[src/rtl/gpio_port_ctrl_pkg.sv]
// Shared constants for the GPIO port controller: register indices and parameter limits.
package gpio_port_ctrl_pkg;

  localparam int GPIO_MAX_WIDTH      = 32;
  localparam int GPIO_MAX_FILTER_LEN = 15;
  localparam int GPIO_CNT_W          = $clog2(GPIO_MAX_FILTER_LEN + 1);

  localparam logic [2:0] GPIO_DIR     = 3'd0;
  localparam logic [2:0] GPIO_OUT     = 3'd1;
  localparam logic [2:0] GPIO_IN      = 3'd2;
  localparam logic [2:0] GPIO_RISE_EN = 3'd3;
  localparam logic [2:0] GPIO_FALL_EN = 3'd4;
  localparam logic [2:0] GPIO_PEND    = 3'd5;
  localparam logic [2:0] GPIO_OUT_SET = 3'd6;
  localparam logic [2:0] GPIO_OUT_CLR = 3'd7;

endpackage

[src/rtl/gpio_in_filter.sv]
// One pin's input path: 2-FF synchroniser, stability filter and one-cycle edge pulses.
module gpio_in_filter
  import gpio_port_ctrl_pkg::*;
#(
  parameter int FILTER_LEN = 4
) (
  input  logic clk,
  input  logic rst_n,
  input  logic pad,
  output logic filt,
  output logic rise,
  output logic fall
);

  localparam logic [GPIO_CNT_W-1:0] LAST = GPIO_CNT_W'(FILTER_LEN - 1);

  logic                  meta;
  logic                  sync;
  logic [GPIO_CNT_W-1:0] cnt;

  // A change in sync while it differs from filt can only be a return to filt, so equality covers it.
  always_ff @(posedge clk or negedge rst_n) begin
    if (!rst_n) begin
      meta <= 1'b0;
      sync <= 1'b0;
      cnt  <= '0;
      filt <= 1'b0;
      rise <= 1'b0;
      fall <= 1'b0;
    end else begin
      meta <= pad;
      sync <= meta;
      rise <= 1'b0;
      fall <= 1'b0;
      if (sync == filt) begin
        cnt <= '0;
      end else if (cnt == LAST) begin
        cnt  <= '0;
        filt <= sync;
        rise <= sync;
        fall <= ~sync;
      end else begin
        cnt <= cnt + 1'b1;
      end
    end
  end

endmodule

[src/rtl/gpio_port_ctrl.sv]
// Register-mapped bidirectional GPIO controller with filtered inputs and edge interrupts.
module gpio_port_ctrl
  import gpio_port_ctrl_pkg::*;
#(
  parameter int WIDTH      = 8,
  parameter int FILTER_LEN = 4
) (
  input  logic             clk_i,
  input  logic             rstn_i,
  input  logic             bus_req_i,
  input  logic             bus_we_i,
  input  logic [2:0]       bus_addr_i,
  input  logic [31:0]      bus_wdata_i,
  output logic [31:0]      bus_rdata_o,
  output logic             bus_ack_o,
  output logic [WIDTH-1:0] pad_t_o,
  output logic [WIDTH-1:0] pad_i_o,
  input  logic [WIDTH-1:0] pad_o_i,
  output logic             irq_o
);

  logic [WIDTH-1:0] dir;
  logic [WIDTH-1:0] out_reg;
  logic [WIDTH-1:0] rise_en;
  logic [WIDTH-1:0] fall_en;
  logic [WIDTH-1:0] pend;
  logic [WIDTH-1:0] in_filt;
  logic [WIDTH-1:0] rise;
  logic [WIDTH-1:0] fall;
  logic [WIDTH-1:0] wdata;
  logic [WIDTH-1:0] w1c;
  logic [WIDTH-1:0] hw_set;
  logic [GPIO_MAX_WIDTH-1:0] rd_word;
  logic             wr;
  logic             unused_wdata;

  assign wdata        = bus_wdata_i[WIDTH-1:0];
  assign unused_wdata = ^bus_wdata_i;
  assign wr           = bus_req_i & bus_we_i;

  for (genvar g = 0; g < WIDTH; g++) begin : g_pin
    gpio_in_filter #(.FILTER_LEN(FILTER_LEN)) u_filter (
      .clk   (clk_i),
      .rst_n (rstn_i),
      .pad   (pad_o_i[g]),
      .filt  (in_filt[g]),
      .rise  (rise[g]),
      .fall  (fall[g])
    );
  end

  always_comb begin
    rd_word = '0;
    case (bus_addr_i)
      GPIO_DIR:     rd_word[WIDTH-1:0] = dir;
      GPIO_OUT:     rd_word[WIDTH-1:0] = out_reg;
      GPIO_IN:      rd_word[WIDTH-1:0] = in_filt;
      GPIO_RISE_EN: rd_word[WIDTH-1:0] = rise_en;
      GPIO_FALL_EN: rd_word[WIDTH-1:0] = fall_en;
      GPIO_PEND:    rd_word[WIDTH-1:0] = pend;
      default:      rd_word = '0;
    endcase
  end

  assign w1c    = (wr && bus_addr_i == GPIO_PEND) ? wdata : '0;
  assign hw_set = (rise & rise_en) | (fall & fall_en);

  always_ff @(posedge clk_i or negedge rstn_i) begin
    if (!rstn_i) begin
      dir     <= '0;
      out_reg <= '0;
      rise_en <= '0;
      fall_en <= '0;
    end else if (wr) begin
      case (bus_addr_i)
        GPIO_DIR:     dir     <= wdata;
        GPIO_OUT:     out_reg <= wdata;
        GPIO_RISE_EN: rise_en <= wdata;
        GPIO_FALL_EN: fall_en <= wdata;
        GPIO_OUT_SET: out_reg <= out_reg | wdata;
        GPIO_OUT_CLR: out_reg <= out_reg & ~wdata;
        default:      ;
      endcase
    end
  end

  // Hardware set is ORed after the clear so a colliding edge is never lost.
  always_ff @(posedge clk_i or negedge rstn_i) begin
    if (!rstn_i) begin
      pend        <= '0;
      irq_o       <= 1'b0;
      bus_ack_o   <= 1'b0;
      bus_rdata_o <= '0;
    end else begin
      pend        <= (pend & ~w1c) | hw_set;
      irq_o       <= |pend;
      bus_ack_o   <= bus_req_i;
      bus_rdata_o <= bus_req_i ? rd_word : '0;
    end
  end

  assign pad_t_o = ~dir;
  assign pad_i_o = out_reg;

endmodule

[config.mk]
export PLATFORM = ihp-sg13g2
export DESIGN_NAME = gpio_port_ctrl
export DESIGN_NICKNAME = d
export VERILOG_FILES = /design/src/rtl/gpio_port_ctrl_pkg.sv /design/src/rtl/gpio_in_filter.sv /design/src/rtl/gpio_port_ctrl.sv
export SDC_FILE = /design/constraint.sdc
export NUM_CORES = 1
export LEC_CHECK = 0
export BUFFER_PORTS_ARGS = -buffer_cell sg13g2_buf_2
export CORE_ASPECT_RATIO = 1.25
export CORE_UTILIZATION = 45
export CTS_CLUSTER_SIZE = 6
export DETAILED_ROUTE_END_ITERATION = 10
export PLACE_DENSITY = 0.68
export SYNTH_ARGS = -nofsm -noshare
export SYNTH_HDL_FRONTEND = slang
export SYNTH_SLANG_ARGS = --single-unit
[constraint.sdc]
create_clock -name clk_i -period 1.2 [get_ports clk_i]
set_input_delay 0.06 -clock clk_i [delete_from_list [all_inputs] [get_ports clk_i]]
set_output_delay 0.06 -clock clk_i [all_outputs]
set_load 0.02 [all_outputs]
# Word-level counts from Yosys, hierarchy flattened

Cells that the tools add are included.

Register bits: 122
Input port bits: 47
Output and inout port bits: 50

$add $sub $neg: 8
Equal/unequal tests: 23
Reduce and logical (&&, ||, !) cells: 16
Bitwise gates (word level): 27
Multiplexer cells: 52

Operators by type and width:

| operator              | number |
|---|---|
| $mux W4               | 16 |
| $pmux W8 S6           | 1 |
| $add A4 B1 Y4 const B | 8 |
| $and A8 B8 Y8         | 4 |
| $eq A4 B2 Y1 const B  | 8 |
| $mux W1               | 32 |
| $not A8 Y8            | 3 |
| $or A8 B8 Y8          | 3 |
| $pmux W8 S3           | 1 |
| $reduce_and A2 Y1     | 12 |
| $mux W8               | 2 |
| $not A1 Y1            | 16 |
| $eq A3 B3 Y1 const B  | 4 |
| $eq A1 B1 Y1          | 8 |
| $reduce_or A8 Y1      | 1 |
| $eq A3 B2 Y1 const B  | 2 |
| $eq A3 B1 Y1 const B  | 1 |
| $logic_not A3 Y1      | 1 |
| $reduce_bool A3 Y1    | 1 |
| $and A1 B1 Y1         | 1 |
| $logic_and A1 B1 Y1   | 1 |

# Logic depth before layout (Yosys ltp)

Gate-level depths: netlist of run 1.

Word-level depth: 6
Depth in mapped cells: 8
Gate-level depth less buffers: 4

# Hierarchy

A second synthesis of run 1 with hierarchy kept.

Cells, all modules: 472
Area, all modules: 9,713.9 um^2

By module, submodules not included:

| module         | area each (um^2) | cells each | instances |
|---|---|---|---|
| gpio_in_filter | 627.8            | 26         | 8 |
| gpio_port_ctrl | 4,691.6          | 264        | 1 |

# Worst setup path after synthesis of run 1

No wires, ideal clock.

Kind: input -> register
From: in bus_addr_i[1]
To: reg out_reg[0], in the netlist pad_i_o[0]
Data arrival time: 0.692 ns
Setup time: 0.123 ns
Data required time: 1.077 ns
Path buffers: 4
Stages: 8
Setup slack: 0.385 ns
Cell sequence: buf_8 -> and2_1 -> buf_4 -> a21o_1 -> buf_4 -> and2_1 -> buf_8 -> a21oi_1

Cells in the longest elaborated chain, start to end: 3
Elaborated cells on any way between the ends: 6

Ends and longest elaborated chain:

| element                                             | RTL line             | source |
|---|---|---|
| start: declaration                                  | gpio_port_ctrl.sv:12 | `input logic [2:0] bus_addr_i,` |
| $eq A3 B3 Y1 / $eq A3 B1 Y1 (equally long branches) | gpio_port_ctrl.sv:75 | `case (bus_addr_i)` |
| $reduce_bool A3 Y1 (no line)                        | --                   |  |
| $reduce_and A2 Y1 (no line)                         | --                   |  |
| end signal: assignment                              | gpio_port_ctrl.sv:77 | `GPIO_OUT: out_reg <= wdata;` |
| end signal: assignment                              | gpio_port_ctrl.sv:80 | `GPIO_OUT_SET: out_reg <= out_reg \| wdata;` |
| end signal: assignment                              | gpio_port_ctrl.sv:81 | `GPIO_OUT_CLR: out_reg <= out_reg & ~wdata;` |
| end: declaration                                    | gpio_port_ctrl.sv:23 | `logic [WIDTH-1:0] out_reg;` |

Parallel ways exist; a longest one is shown, timed or not.
A chain may end at the register's enable or synchronous reset.

# Final worst setup path of run 1

From: in bus_addr_i[2]
To: reg rise_en[5]

Cells in the longest elaborated chain, start to end: 2

Ends and longest elaborated chain:

| element                     | RTL line             | source |
|---|---|---|
| $eq A3 B2 Y1                | gpio_port_ctrl.sv:75 |  |
| $reduce_and A2 Y1 (no line) | --                   |  |
| end signal: assignment      | gpio_port_ctrl.sv:78 | `GPIO_RISE_EN: rise_en <= wdata;` |
| end: declaration            | gpio_port_ctrl.sv:24 | `logic [WIDTH-1:0] rise_en;` |

No other way between the ends.

==> results of run 1 <==
## timing repair
action / 4_1_cts / 5_1_grt
endpoints found under the hold margin: 51 / 0
gates resized for setup: 0 / 0
hold buffers: 19 / 0
## worst paths after layout
kind                                                    startpoint                            endpoint  slack [ns]  cells after the start
worst max-delay path                                 bus_addr_i[2]              rise_en[5]$_DFFE_PN0P_        0.12                      6
worst min-delay path                                      bus_we_i              pad_i_o[7]$_DFFE_PN0P_        0.03                      4
worst max register to register  g_pin[6].u_filter.cnt[0]$_DFF_PN0_  g_pin[6].u_filter.filt$_DFFE_PN0P_        0.34                      3
worst min register to register    g_pin[5].u_filter.meta$_DFF_PN0_    g_pin[5].u_filter.sync$_DFF_PN0_        0.19                      0
max in group asynchronous                                   rstn_i  g_pin[3].u_filter.cnt[1]$_DFF_PN0_        0.40                      4
min in group asynchronous                                   rstn_i  g_pin[7].u_filter.cnt[3]$_DFF_PN0_        0.33                      2
## worst max-delay path: cells and delay by family
kind                   cells  cell delay [ns]
and+or+nand+nor            1             0.30
muxes                      1             0.19
buffers and inverters      4             0.77
## Yosys cell counts, types with 2 or more instances
| cell type | instances |
|---|---|
| sg13g2_buf_8 | 5 |
| sg13g2_o21ai_1 | 48 |
| sg13g2_xor2_1 | 8 |
| sg13g2_buf_1 | 30 |
| sg13g2_buf_2 | 6 |
| sg13g2_nand2_2 | 3 |
| sg13g2_a22oi_1 | 8 |
| sg13g2_nand2_1 | 49 |
| sg13g2_mux2_1 | 25 |
| sg13g2_a221oi_1 | 2 |
| sg13g2_and2_1 | 7 |
| sg13g2_dfrbpq_1 | 122 |
| sg13g2_nor3_1 | 23 |
| sg13g2_nor4_1 | 3 |
| sg13g2_buf_4 | 3 |
| sg13g2_mux4_1 | 2 |
| sg13g2_nor2_1 | 48 |
| sg13g2_a21oi_1 | 39 |
| sg13g2_and3_1 | 2 |
| sg13g2_nand3_1 | 12 |
| sg13g2_xnor2_1 | 14 |
| sg13g2_nand4_1 | 2 |
| sg13g2_nor2b_1 | 4 |
| sg13g2_or3_1 | 6 |
| sg13g2_inv_1 | 38 |
## flip-flops by register name, indices dropped and copies added, names as in the netlist
signal / count
bus_ack_o: 1
bus_rdata_o: 8
dir: 8
fall_en: 8
g_pin.u_filter.cnt: 32
g_pin.u_filter.fall: 8
g_pin.u_filter.filt: 8
g_pin.u_filter.meta: 8
g_pin.u_filter.rise: 8
g_pin.u_filter.sync: 8
irq_o: 1
pad_i_o: 8
pend: 8
rise_en: 8
## cell type report
| class | count | share of cell area [%] |
|---|---|---|
| tie cells | 24 | 1.428 |
| clock buffers | 49 | 12.33 |
| inverters | 39 | 1.755 |
| multi-input cells | 309 | 25.59 |
| clock inverters | 6 | 0.2677 |
| repair buffers | 120 | 9.651 |
| flip-flops and latches | 122 | 48.98 |
## metal layers
metal	global-route usage, %	vias to the layer above	part of all wire [%]
Metal2	18.59	1787	54
Metal5	0	-	0.11
Metal4	0	2	2.7
Metal3	10.74	69	43
Metal1	-	2085	-
## power by group through the flow
stage | combinational, µW | sequential, µW | clock (µW)
4_1_cts | 1370 | 7000 | 5520
3_5_place_dp | 1310 | 7030 | 0
2_1_floorplan | 895 | 6950 | 0
3_3_place_gp | 1280 | 7000 | 0
6_report | 1360 | 6990 | 5470
5_1_grt | 1530 | 7070 | 5750
## cell families after synthesis
group,count (synthesis)
other,1
buffers and inverters,83
DFF,122
and+or+nand+nor,162
AOI/OAI and AO/OA,98
xor gates and xnor gates,22
muxes,27
## through the flow
stage	worst slack (ns)	cells	hold slack, ns	power (µW)	instance area [µm²]
6_report	0.1158	669	0.03080	13830	12200
5_1_grt	0.08133	669	0.02142	14350	12200
4_1_cts	0.1544	669	0.01432	13890	12200
3_5_place_dp	0.09191	595	0.1512	8345	10350
3_3_place_gp	0.1246	595	0.1513	8283	10350
2_1_floorplan	0.3850	538	0.09223	7847	9921
==> results.rst, run 1 <==
.. list-table::
   :header-rows: 1

   * - Metric
     - Value
   * - Global-route wire length before repair
     - 26910 µm
   * - DRT Metal2 WL
     - 9005 µm
   * - Max rail drop VDD
     - 0.009712 V
   * - Crit end category
     - flip-flop
   * - Core area
     - 21300 µm²
   * - Number of violations of the max-capacitance limit
     - 0
   * - Weighted congestion reported at the end of routability-driven placement
     - roughly 0.55
   * - Number of nets in the final layout
     - 712
   * - Required time of the worst setup path
     - 1.44 ns
   * - Dominant combinational cell family by area after synthesis
     - simple AND/OR/NAND/NOR gates
   * - Via count
     - 3943
   * - Clock network fraction of total power
     - between 30 and 40%
   * - DRT Pass-1 Iters
     - 4
   * - Area growth from synthesis to layout
     - 25.09%
   * - Final WL
     - 16560 µm
   * - Die Y-Extent
     - 199.6 µm
   * - Share of layout cells above drive strength 1
     - 17.04%
   * - CP dominant cell by count
     - sg13g2_buf_2
   * - Sequential area share after synthesis
     - 61.27%
   * - Worst slew pin tran
     - 0.3354 ns
   * - Initial drt markers
     - 214
   * - Final core occ
     - a little under three fifths
   * - Dominant cells by area after synthesis
     - sg13g2_dfrbpq_1 61%, sg13g2_mux2_1 4.7%, sg13g2_o21ai_1 4.5%
   * - Combinational share of power
     - roughly a tenth
   * - Net load switching power
     - between 2000 and 3000 µW
   * - Max stage delay on crit path
     - 0.36 ns
   * - Total negative slack for setup checks
     - 0 ns
   * - Number of storage elements in the synthesis netlist
     - roughly 120
   * - Area of the multi-input gates
     - 3123 µm²
   * - Share of total power consumed by net switching
     - approximately 19%
   * - Highest-count cells in the layout ignoring fill and taps
     - 122 x sg13g2_dfrbpq_1, 57 x sg13g2_buf_2, 49 x sg13g2_nand2_1
   * - Number of filler cells placed in the layout
     - between 1k and 1.5k
   * - Mux cell area share after synthesis
     - ~5.4%
   * - Cell with the biggest individual delay on the critical path
     - sg13g2_dlygate4sd3_1
   * - Share of synthesized cell area in and, or, nand and nor gates
     - 13.90%
   * - Clock period minus worst slack
     - about 1.1 ns
   * - Antenna violations before repair
     - 0
   * - Tapcells inserted
     - 0
   * - Clock Root Buffer
     - sg13g2_buf_8
   * - Sequential standard cell area
     - 5977 µm²
   * - Total standard cell area after synthesis
     - 9754 µm²
   * - Leakage power of the design
     - 0.6629 µW
   * - Slew HR
     - 86.62%
   * - XOR/XNOR Fraction of Synth Area
     - 3.274%
   * - Setup Fix Bufs, Post-CTS
     - 0
   * - Ys flop type
     - sg13g2_dfrbpq_1
   * - Routed wirelength normalized by instance count
     - 24.76 µm
   * - Detail-routed via count per cell
     - 5.894
   * - Setup Skew
     - between 0.01 and 0.015 ns
   * - Pin count of the biggest net entering global routing
     - 17
   * - Final setup fails
     - 0
   * - Horizontal die dimension
     - between 150 and 200 µm
   * - Clock latency at the later pin of the worst-skew pair
     - between 0.3 and 0.4 ns
   * - Reg power frac
     - between 50% and 60%
   * - Cts bufs inserted
     - approximately 50
   * - Crit path arrival time
     - 1.33 ns
   * - Clock tree sinks
     - between 100 and 150
   * - Pins over their fanout limit
     - 1
   * - Total global routing track utilization
     - 7.082%
   * - Area of the die
     - 33270 µm²
   * - Via count of the first global-routing pass
     - 4214
   * - Status
     - finished, violations left
   * - Clock tree from TritonCTS
     - done
   * - Fin crit share
     - 90.35%
   * - Startpoint types
     - primary input
   * - Internal power of the cells
     - 11140 µW
   * - Initial cell density of the core
     - a little under half
   * - Count of warnings emitted by yosys
     - 1
   * - Detail Route Metal3 WL
     - 7095 µm
   * - Number of DRC violations after detailed routing
     - 0
   * - Commonest non-fill, non-tap cell in the layout
     - sg13g2_dfrbpq_1
   * - Critical Path, Cell by Cell
     - dlygate4sd3_1, buf_2, buf_2, nor4_1, buf_1, mux2_1
   * - Synth Instances
     - 515
   * - Clock input transition at the sequential cells of the worst setup and hold paths
     - 0.02 ns
   * - Total grt overflow
     - 0
   * - Port Buf Inserts
     - 48
   * - Synth area leader
     - sg13g2_dfrbpq_1
   * - PD cells
     - around 1100 nW/µm²
   * - Ant. Diodes
     - 0
   * - Post-synth top area share
     - around 61%
   * - Row count
     - between 40 and 50
   * - RSZ-0062 raised after global routing
     - false
   * - Synthesized-area fraction occupied by ao, oa, aoi and oai cells
     - 9.409%
   * - Number of H-tree levels
     - 5
   * - Violations in the final reports
     - fanout limit
   * - Distinct cells, synth
     - 31
   * - Routed Antenna Nets
     - 0
   * - Kind of critical path
     - primary input to flip-flop
   * - Syn Area/Cell
     - 18.94 µm²
   * - Fmax
     - 922.3 MHz
   * - Min-Delay Path Class
     - primary input to flip-flop
   * - Metal4 wire len
     - 441 µm
   * - Final Hold Violating Endpoints
     - 0
   * - DPL Wire Length
     - 11980 µm
   * - Final max-slew violation count
     - 0
   * - I/O pin total
     - 97
   * - Peak fanout along the critical path
     - 7
   * - Largest buffer count on any clock path
     - 3
No activity file was read; power rests on OpenSTA's default activity.
==> inputs of run 2 (changes only) <==
--- a/config.mk
+++ b/config.mk
@@ -7,10 +7,12 @@
 export LEC_CHECK = 0
 export BUFFER_PORTS_ARGS = -buffer_cell sg13g2_buf_2
 export CORE_ASPECT_RATIO = 1.25
+export CORE_MARGIN = 35
 export CORE_UTILIZATION = 45
 export CTS_CLUSTER_SIZE = 6
 export DETAILED_ROUTE_END_ITERATION = 10
 export PLACE_DENSITY = 0.68
 export SYNTH_ARGS = -nofsm -noshare
 export SYNTH_HDL_FRONTEND = slang
+export SYNTH_HIERARCHICAL = 1
 export SYNTH_SLANG_ARGS = --single-unit
==> results.rst, run 2 <==
.. list-table::
   :header-rows: 1

   * - Metric
     - Value
   * - Number of DRC violations after detailed routing
     - 0 (unchanged)
   * - Area of the die
     - 47190 µm² (+42%)
   * - Fmax
     - 968.3 MHz (+5.0%)
   * - Setup Fix Bufs, Post-CTS
     - 0 (unchanged)
   * - Ys flop type
     - sg13g2_dfrbpq_1
   * - Clock tree sinks
     - 122 (unchanged)
   * - Number of flip-flops under the largest register name
     - 32 (unchanged)
   * - Register bank with the most flops
     - g_pin.u_filter/cnt
   * - Commonest non-fill, non-tap cell in the layout
     - sg13g2_dfrbpq_1
   * - Weighted congestion reported at the end of routability-driven placement
     - 0.5413 (-2.2%)
   * - Worst slew pin tran
     - 0.2235 ns (-0.1119 ns)
   * - Placed cell count
     - 552 (-7.2%)
   * - Kind of critical path
     - primary input to flip-flop
   * - Number of H-tree levels
     - 5 (unchanged)
   * - Post-synth top area share
     - 61.53% (+0.25 points)
   * - Share of layout cells above drive strength 1
     - 21.85% (+4.8 points)
   * - Slew HR
     - 91.09% (+4.5 points)
   * - Violations in the final reports
     - fanout limit
   * - Pins over their fanout limit
     - 1 (unchanged)
   * - Required time of the worst setup path
     - 1.42 ns (-0.02 ns)
   * - Clock input transition at the sequential cells of the worst setup and hold paths
     - 0.02 ns (about the same)
   * - Routed wirelength normalized by instance count
     - 27.95 µm (+13%)
   * - Final setup fails
     - 0 (unchanged)
   * - Setup Skew
     - 0.005200 ns (-0.005109 ns)
   * - Total global routing track utilization
     - 5.179% (-1.9 points)
   * - Crit end category
     - flip-flop
   * - Largest buffer count on any clock path
     - 3 (unchanged)
   * - DRT Metal2 WL
     - 9576 µm (+6.3%)
   * - Detail-routed via count per cell
     - 5.951 (+0.96%)
   * - PD cells
     - 1157 nW/µm² (+2.1%)
   * - Global-route wire length before repair
     - 27480 µm (+2.1%)
   * - Leakage power of the design
     - 0.6393 µW (-3.6%)
   * - Worst reg2reg path startpoint
     - g_pin[2].u_filter/cnt[0]$_DFF_PN0_
   * - RSZ-0062 raised after global routing
     - false
   * - Area growth from synthesis to layout
     - 26.20%
   * - Dominant cells by area after synthesis
     - sg13g2_dfrbpq_1 62%, sg13g2_mux2_1 5.4%, sg13g2_nor2b_1 3.5%
   * - Syn Area/Cell
     - 20.58 µm² (+8.7%)
   * - Number of storage elements in the synthesis netlist
     - 122 (unchanged)
   * - Row count
     - 42 (-2.3%)
   * - Fin crit share
     - 86.06% (-4.3 points)
   * - DPL Wire Length
     - 13090 µm (+9.3%)
   * - Clock Root Buffer
     - sg13g2_buf_8
   * - Count of warnings emitted by yosys
     - 11 (+10)
   * - Metal4 wire len
     - 355 µm (-20%)
   * - Synth Instances
     - 472 (-8.3%)
   * - Highest-count cells in the layout ignoring fill and taps
     - 122 x sg13g2_dfrbpq_1, 53 x sg13g2_buf_2, 37 x sg13g2_nor2b_1, 37 x sg13g2_buf_8
   * - Via count
     - 3731 (-5.4%)
   * - Uppermost routed layer
     - Metal4
   * - Distinct cells, synth
     - 30 (-3.2%)
   * - Detail Route Metal3 WL
     - 7594 µm (+7.0%)
   * - Clock latency at the later pin of the worst-skew pair
     - 0.36 ns (about the same)
   * - Pin count of the biggest net entering global routing
     - 17 (unchanged)
   * - Core area
     - 20800 µm² (-2.3%)
   * - Total standard cell area after synthesis
     - 9714 µm² (-0.41%)
   * - Initial cell density of the core
     - 46.69% (+0.90 points)
   * - Sequential area share after synthesis
     - 61.53% (+0.25 points)
   * - Setup crit start
     - bus_addr_i[0]
   * - Total negative slack for setup checks
     - 0 ns (unchanged)
   * - Cts bufs inserted
     - 49 (unchanged)
   * - Ant. Diodes
     - 0 (unchanged)
   * - I/O pin total
     - 97 (unchanged)
   * - DRT Pass-1 Iters
     - 4 (unchanged)
   * - Number of nets in the final layout
     - 670 (-5.9%)
   * - Clock tree from TritonCTS
     - done
   * - Final Hold Violating Endpoints
     - 0 (unchanged)
   * - Total grt overflow
     - 0 (unchanged)
   * - Peak fanout along the critical path
     - 8 (+1)
   * - Synth area leader
     - sg13g2_dfrbpq_1
   * - Die Y-Extent
     - 234.3 µm (+17%)
   * - Non-filler cells, final
     - 627 (-6.3%)
   * - Number of violations of the max-capacitance limit
     - 0 (unchanged)
   * - Startpoint types
     - primary input
   * - Final max-slew violation count
     - 0 (unchanged)
   * - Routed Antenna Nets
     - 0 (unchanged)
   * - Clock period minus worst slack
     - 1.033 ns (-0.05153 ns)
   * - Crit path arrival time
     - 1.25 ns (-0.08 ns)
   * - Synth top cells by count
     - 122 x sg13g2_dfrbpq_1, 37 x sg13g2_nor2b_1, 36 x sg13g2_nor2_1
   * - Initial drt markers
     - 198 (-7.5%)
   * - Status
     - finished, violations left
   * - Via count of the first global-routing pass
     - 4038 (-4.2%)
   * - Launch instance of the worst min-delay path
     - bus_addr_i[1]
   * - Flop-to-flop setup slack
     - 0.46 ns (+0.12 ns)
   * - Tapcells inserted
     - 0 (unchanged)
   * - Horizontal die dimension
     - 201.4 µm (+21%)
   * - Antenna violations before repair
     - 0 (unchanged)
   * - Min-Delay Path Class
     - primary input to flip-flop
   * - Port Buf Inserts
     - 48 (unchanged)
   * - Max rail drop VDD
     - 0.007847 V (-19%)
   * - Count leader, synth
     - sg13g2_dfrbpq_1
   * - Final WL
     - 17530 µm (+5.8%)
[run 2: cell count changes in the layout (fill, tap and decap cells not counted), sizes merged, moves of 14 or more]
cell | previous run | this run
nor2b | 4 | 37
o21ai | 48 | 33
a21oi | 39 | 11
nand2 | 52 | 38
inv | 45 | 26
nor3 | 23 | 8
[run 2: worst max-delay path, stage by stage]
cell	delay, ns
sg13g2_dlygate4sd3_1	0.35
sg13g2_buf_2	0.13
sg13g2_buf_2	0.15
sg13g2_buf_1	0.17
sg13g2_nor2b_1	0.14
sg13g2_o21ai_1	0.07
sg13g2_a221oi_1	0.17
[run 2: through the flow]
stage          utilization [%]  setup WS [ns]  power (µW)  hold slack (ns)  cell area, µm²
3_3_place_gp             49.97         0.2053        8610           0.1517           10400
4_1_cts                  58.93         0.1865       14250          0.01160           12260
6_report                 58.93         0.1673       14180          0.03422           12260
2_1_floorplan                -         0.3449        8124          0.09223            9881
5_1_grt                  58.93         0.1145       14710          0.04380           12260
3_5_place_dp             49.97         0.1940        8693           0.1520           10400
[run 2: final timing paths]
path,end,cells past startpoint
hold reg to reg,g_pin[7].u_filter/sync$_DFF_PN0_,0
setup reg to reg,g_pin[2].u_filter/filt$_DFFE_PN0P_,3
setup / recovery,pad_i_o[7]$_DFFE_PN0P_,7
min in group asynchronous,bus_rdata_o[7]$_DFF_PN0_,2
max in group asynchronous,g_pin[7].u_filter/rise$_DFF_PN0_,3
hold / removal,bus_rdata_o[7]$_DFF_PN0_,4
[run 2: cell families after synthesis]
group	after synthesis	synth area share (%)
flip-flops	122	61.53
other	1	0.07471
buffers and inverters	57	4.614
AND/OR/NAND/NOR	175	16.40
multiplexers	42	9.022
AO/OA/AOI/OAI	59	5.973
XOR/XNOR	16	2.391
[run 2: per-layer routing]
layer | vias to the layer above | GRT usage (%)
Metal5 | - | 0
Metal1 | 1980 | -
Metal3 | 75 | 8.076
Metal2 | 1676 | 13.05
Metal4 | 0 | 0.06463
[run 2: repair_timing]
action	in CTS	in global routing
hold buffers	20	0
resized for setup	0	0
hold endpoints to repair	54	0
[run 2: where the power goes]
part           switching [µW]  internal, µW
Sequential                491          6660
Clock                    1530          3960
Combinational             763           779
[run 2: cell type report]
class | count | area, µm²
Fill cell | 1010 | 8544
Sequential cell | 122 | 5977
Multi-Input combinational cell | 292 | 3282
Clock buffer | 49 | 1504
Timing Repair Buffer | 114 | 1178
Tie cell | 24 | 174.2
Inverter | 20 | 112.5
Clock inverter | 6 | 32.66
==> inputs of run 3 (changes only) <==
==> constraint.sdc (replaced) <==
create_clock -name clk_i -period 1.2 [get_ports clk_i]
set_input_delay 0 -clock clk_i [delete_from_list [all_inputs] [get_ports clk_i]]
set_output_delay 0 -clock clk_i [all_outputs]
set_load 0.02 [all_outputs]
==> results.rst, run 3 (synthesis results as in run 2) <==
.. list-table::
   :header-rows: 1

   * - Metric
     - Value
   * - Overall power
     - 14150 µW (-0.22%)
   * - Total grt overflow
     - 0 (unchanged)
   * - Pins over their fanout limit
     - 1 (unchanged)
   * - Share of layout cells above drive strength 1
     - 21.15% (-0.70 points)
   * - Worst slew pin tran
     - 0.3149 ns (+0.09147 ns)
   * - Violations in the final reports
     - hold timing, fanout limit
   * - Area of the die
     - 47190 µm² (unchanged)
   * - Min-Delay Path Class
     - primary input to async pin
   * - Total global routing track utilization
     - 5.088% (-0.091 points)
   * - Cts bufs inserted
     - 49 (unchanged)
   * - Horizontal die dimension
     - 201.4 µm (unchanged)
   * - Crit end category
     - flip-flop
   * - DRT Pass-1 Iters
     - 4 (unchanged)
   * - Max stage delay on crit path
     - 0.37 ns (+0.02 ns)
   * - Share of total power consumed by net switching
     - 19.54% (-0.10 points)
   * - Cell with the biggest individual delay on the critical path
     - sg13g2_dlygate4sd3_1
   * - Antenna violations before repair
     - 0 (unchanged)
   * - Register bank with the most flops
     - g_pin.u_filter/cnt
   * - Port Buf Inserts
     - 48 (unchanged)
   * - Initial cell density of the core
     - 46.69% (unchanged)
   * - Weighted congestion reported at the end of routability-driven placement
     - 0.5380 (-0.61%)
   * - Post-cts hold buffer count
     - 21 (+5.0%)
   * - Metal4 wire len
     - 323 µm (-9.0%)
   * - Fin crit share
     - 89.40% (+3.3 points)
   * - Largest buffer count on any clock path
     - 3 (unchanged)
   * - Non-filler cells, final
     - 624 (-0.48%)
   * - Via count of the first global-routing pass
     - 3922 (-2.9%)
   * - Tapcells inserted
     - 0 (unchanged)
   * - DRT Metal2 WL
     - 9343 µm (-2.4%)
   * - Setup Skew
     - 0.01152 ns (+0.006325 ns)
   * - Highest-count cells in the layout ignoring fill and taps
     - 122 x sg13g2_dfrbpq_1, 52 x sg13g2_buf_2, 37 x sg13g2_nor2b_1, 37 x sg13g2_buf_1, 36 x sg13g2_nor2_1
   * - Combinational share of power
     - 10.9% (about the same)
   * - Setup Fix Bufs, Post-CTS
     - 0 (unchanged)
   * - Peak fanout along the critical path
     - 8 (unchanged)
   * - Number of H-tree levels
     - 5 (unchanged)
   * - Final WL
     - 17370 µm (-0.88%)
   * - Final Hold Violating Endpoints
     - 2 (+2)
   * - Final setup fails
     - 0 (unchanged)
   * - Slew HR
     - 87.44% (-3.6 points)
   * - Number of flip-flops under the largest register name
     - 32 (unchanged)
   * - Fmax
     - 932.1 MHz (-3.7%)
   * - Critical Path, Cell by Cell
     - dlygate4sd3_1, buf_2, buf_1, nor4_2, buf_1, nand2_1, o21ai_1
   * - Detail Route Metal3 WL
     - 7703 µm (+1.4%)
   * - Leakage power of the design
     - 0.6356 µW (-0.58%)
   * - Routed wirelength normalized by instance count
     - 27.84 µm (-0.41%)
   * - Crit path buffers/inverters
     - 4 (unchanged)
   * - Clock Root Buffer
     - sg13g2_buf_8
   * - Detail-routed via count per cell
     - 5.946 (about the same)
   * - CP dominant cell by count
     - sg13g2_buf_1
   * - Placed cell count
     - 548 (-0.72%)
   * - Total negative slack for setup checks
     - 0 ns (unchanged)
   * - Clock network fraction of total power
     - 38.6% (about the same)
   * - Clock period minus worst slack
     - 1.073 ns (+0.04011 ns)
   * - Top Family by Delay on Critical Path
     - buffers and inverters
   * - Number of violations of the max-capacitance limit
     - 0 (unchanged)
   * - Clock input transition at the sequential cells of the worst setup and hold paths
     - 0.02 ns (about the same)
   * - Core area
     - 20800 µm² (unchanged)
   * - Clock tree from TritonCTS
     - done
   * - Pin count of the biggest net entering global routing
     - 17 (unchanged)
   * - Max rail drop VDD
     - 0.01312 V (+67%)
   * - RSZ-0062 raised after global routing
     - false
   * - Commonest non-fill, non-tap cell in the layout
     - sg13g2_dfrbpq_1
   * - Crit path arrival time
     - 1.29 ns (+0.04 ns)
   * - Die Y-Extent
     - 234.3 µm (unchanged)
   * - Status
     - finished, violations left
   * - Min Hold Slack
     - -0.004869 ns (-0.03909 ns)
   * - Post-cts sizing count
     - 0 (unchanged)
   * - Kind of critical path
     - primary input to flip-flop
   * - Internal power of the cells
     - 11380 µW (about the same)
   * - Routed Antenna Nets
     - 0 (unchanged)
   * - Clock tree sinks
     - 122 (unchanged)
   * - Ant. Diodes
     - 0 (unchanged)
   * - Net load switching power
     - 2765 µW (-0.72%)
   * - Number of DRC violations after detailed routing
     - 0 (unchanged)
   * - Reg power frac
     - 50.5% (about the same)
   * - DPL Wire Length
     - 12790 µm (-2.3%)
   * - Startpoint types
     - primary input
   * - Via count
     - 3710 (-0.56%)
   * - Final max-slew violation count
     - 0 (unchanged)
   * - Row count
     - 42 (unchanged)
   * - Number of nets in the final layout
     - 667 (-0.45%)
   * - Required time of the worst setup path
     - 1.42 ns (about the same)
   * - Setup WS pre-CTS
     - 0.1869 ns (-0.007089 ns)
   * - PD cells
     - 1162 nW/µm² (+0.44%)
   * - I/O pin total
     - 97 (unchanged)
   * - Initial drt markers
     - 166 (-16%)
   * - Setup ws final
     - 0.1272 ns (-0.04011 ns)
   * - Clock latency at the later pin of the worst-skew pair
     - 0.36 ns (about the same)
   * - Global-route wire length before repair
     - 27150 µm (-1.2%)
   * - Area growth from synthesis to layout
     - 25.38%
## run 3: cell types whose count changed in the layout (fill, tap and decap cells not counted), sizes merged
cell | before | now
buf | 143 | 139
dlygate4sd3 | 20 | 21
## run 3: final timing paths
kind	start	end	slack, ns	cells past startpoint
min in group clk_i	pad_o_i[1]	g_pin[1].u_filter/meta$_DFF_PN0_	0.10	2
min	rstn_i	g_pin[7].u_filter/meta$_DFF_PN0_	-0.005	2
max in group asynchronous	rstn_i	bus_rdata_o[1]$_DFF_PN0_	0.78	3
max reg2reg	pad_i_o[5]$_DFFE_PN0P_	bus_rdata_o[5]$_DFF_PN0_	0.46	3
max	bus_addr_i[1]	dir[5]$_DFFE_PN0P_	0.13	7
min reg2reg	g_pin[2].u_filter/meta$_DFF_PN0_	g_pin[2].u_filter/sync$_DFF_PN0_	0.19	0
## run 3: routing by layer
layer / up-vias / GRT usage (%) / part of all wire (%)
Metal4: 0 / 0 / 1.9
Metal2: 1667 / 12.62 / 54
Metal5: - / 0 / 0
Metal3: 64 / 8.142 / 44
Metal1: 1979 / - / -
## run 3: cell type report
type / instances / area [µm²]
fillers: 1038 / 8624
repair buffers: 111 / 1098
multi-input cells: 292 / 3282
tie cells: 24 / 174.2
clock inverters: 6 / 32.66
clock buffers: 49 / 1504
flip-flops and latches: 122 / 5977
inverters: 20 / 112.5
## run 3: power groups by stage
| stage | clock, µW | combinational, µW | sequential [µW] |
|---|---|---|---|
| 6_report | 5470 | 1540 | 7150 |
| 5_1_grt | 5720 | 1710 | 7230 |
| 4_1_cts | 5520 | 1550 | 7150 |
| 3_5_place_dp | 0 | 1490 | 7180 |
| 3_3_place_gp | 0 | 1450 | 7150 |
| 2_1_floorplan | 0 | 1020 | 7100 |
## run 3: stage by stage
step	cell area [µm²]	util (%)
2_1_floorplan	9881	-
3_3_place_gp	10300	49.51
3_5_place_dp	10300	49.51
4_1_cts	12180	58.55
5_1_grt	12180	58.55
6_report	12180	58.55
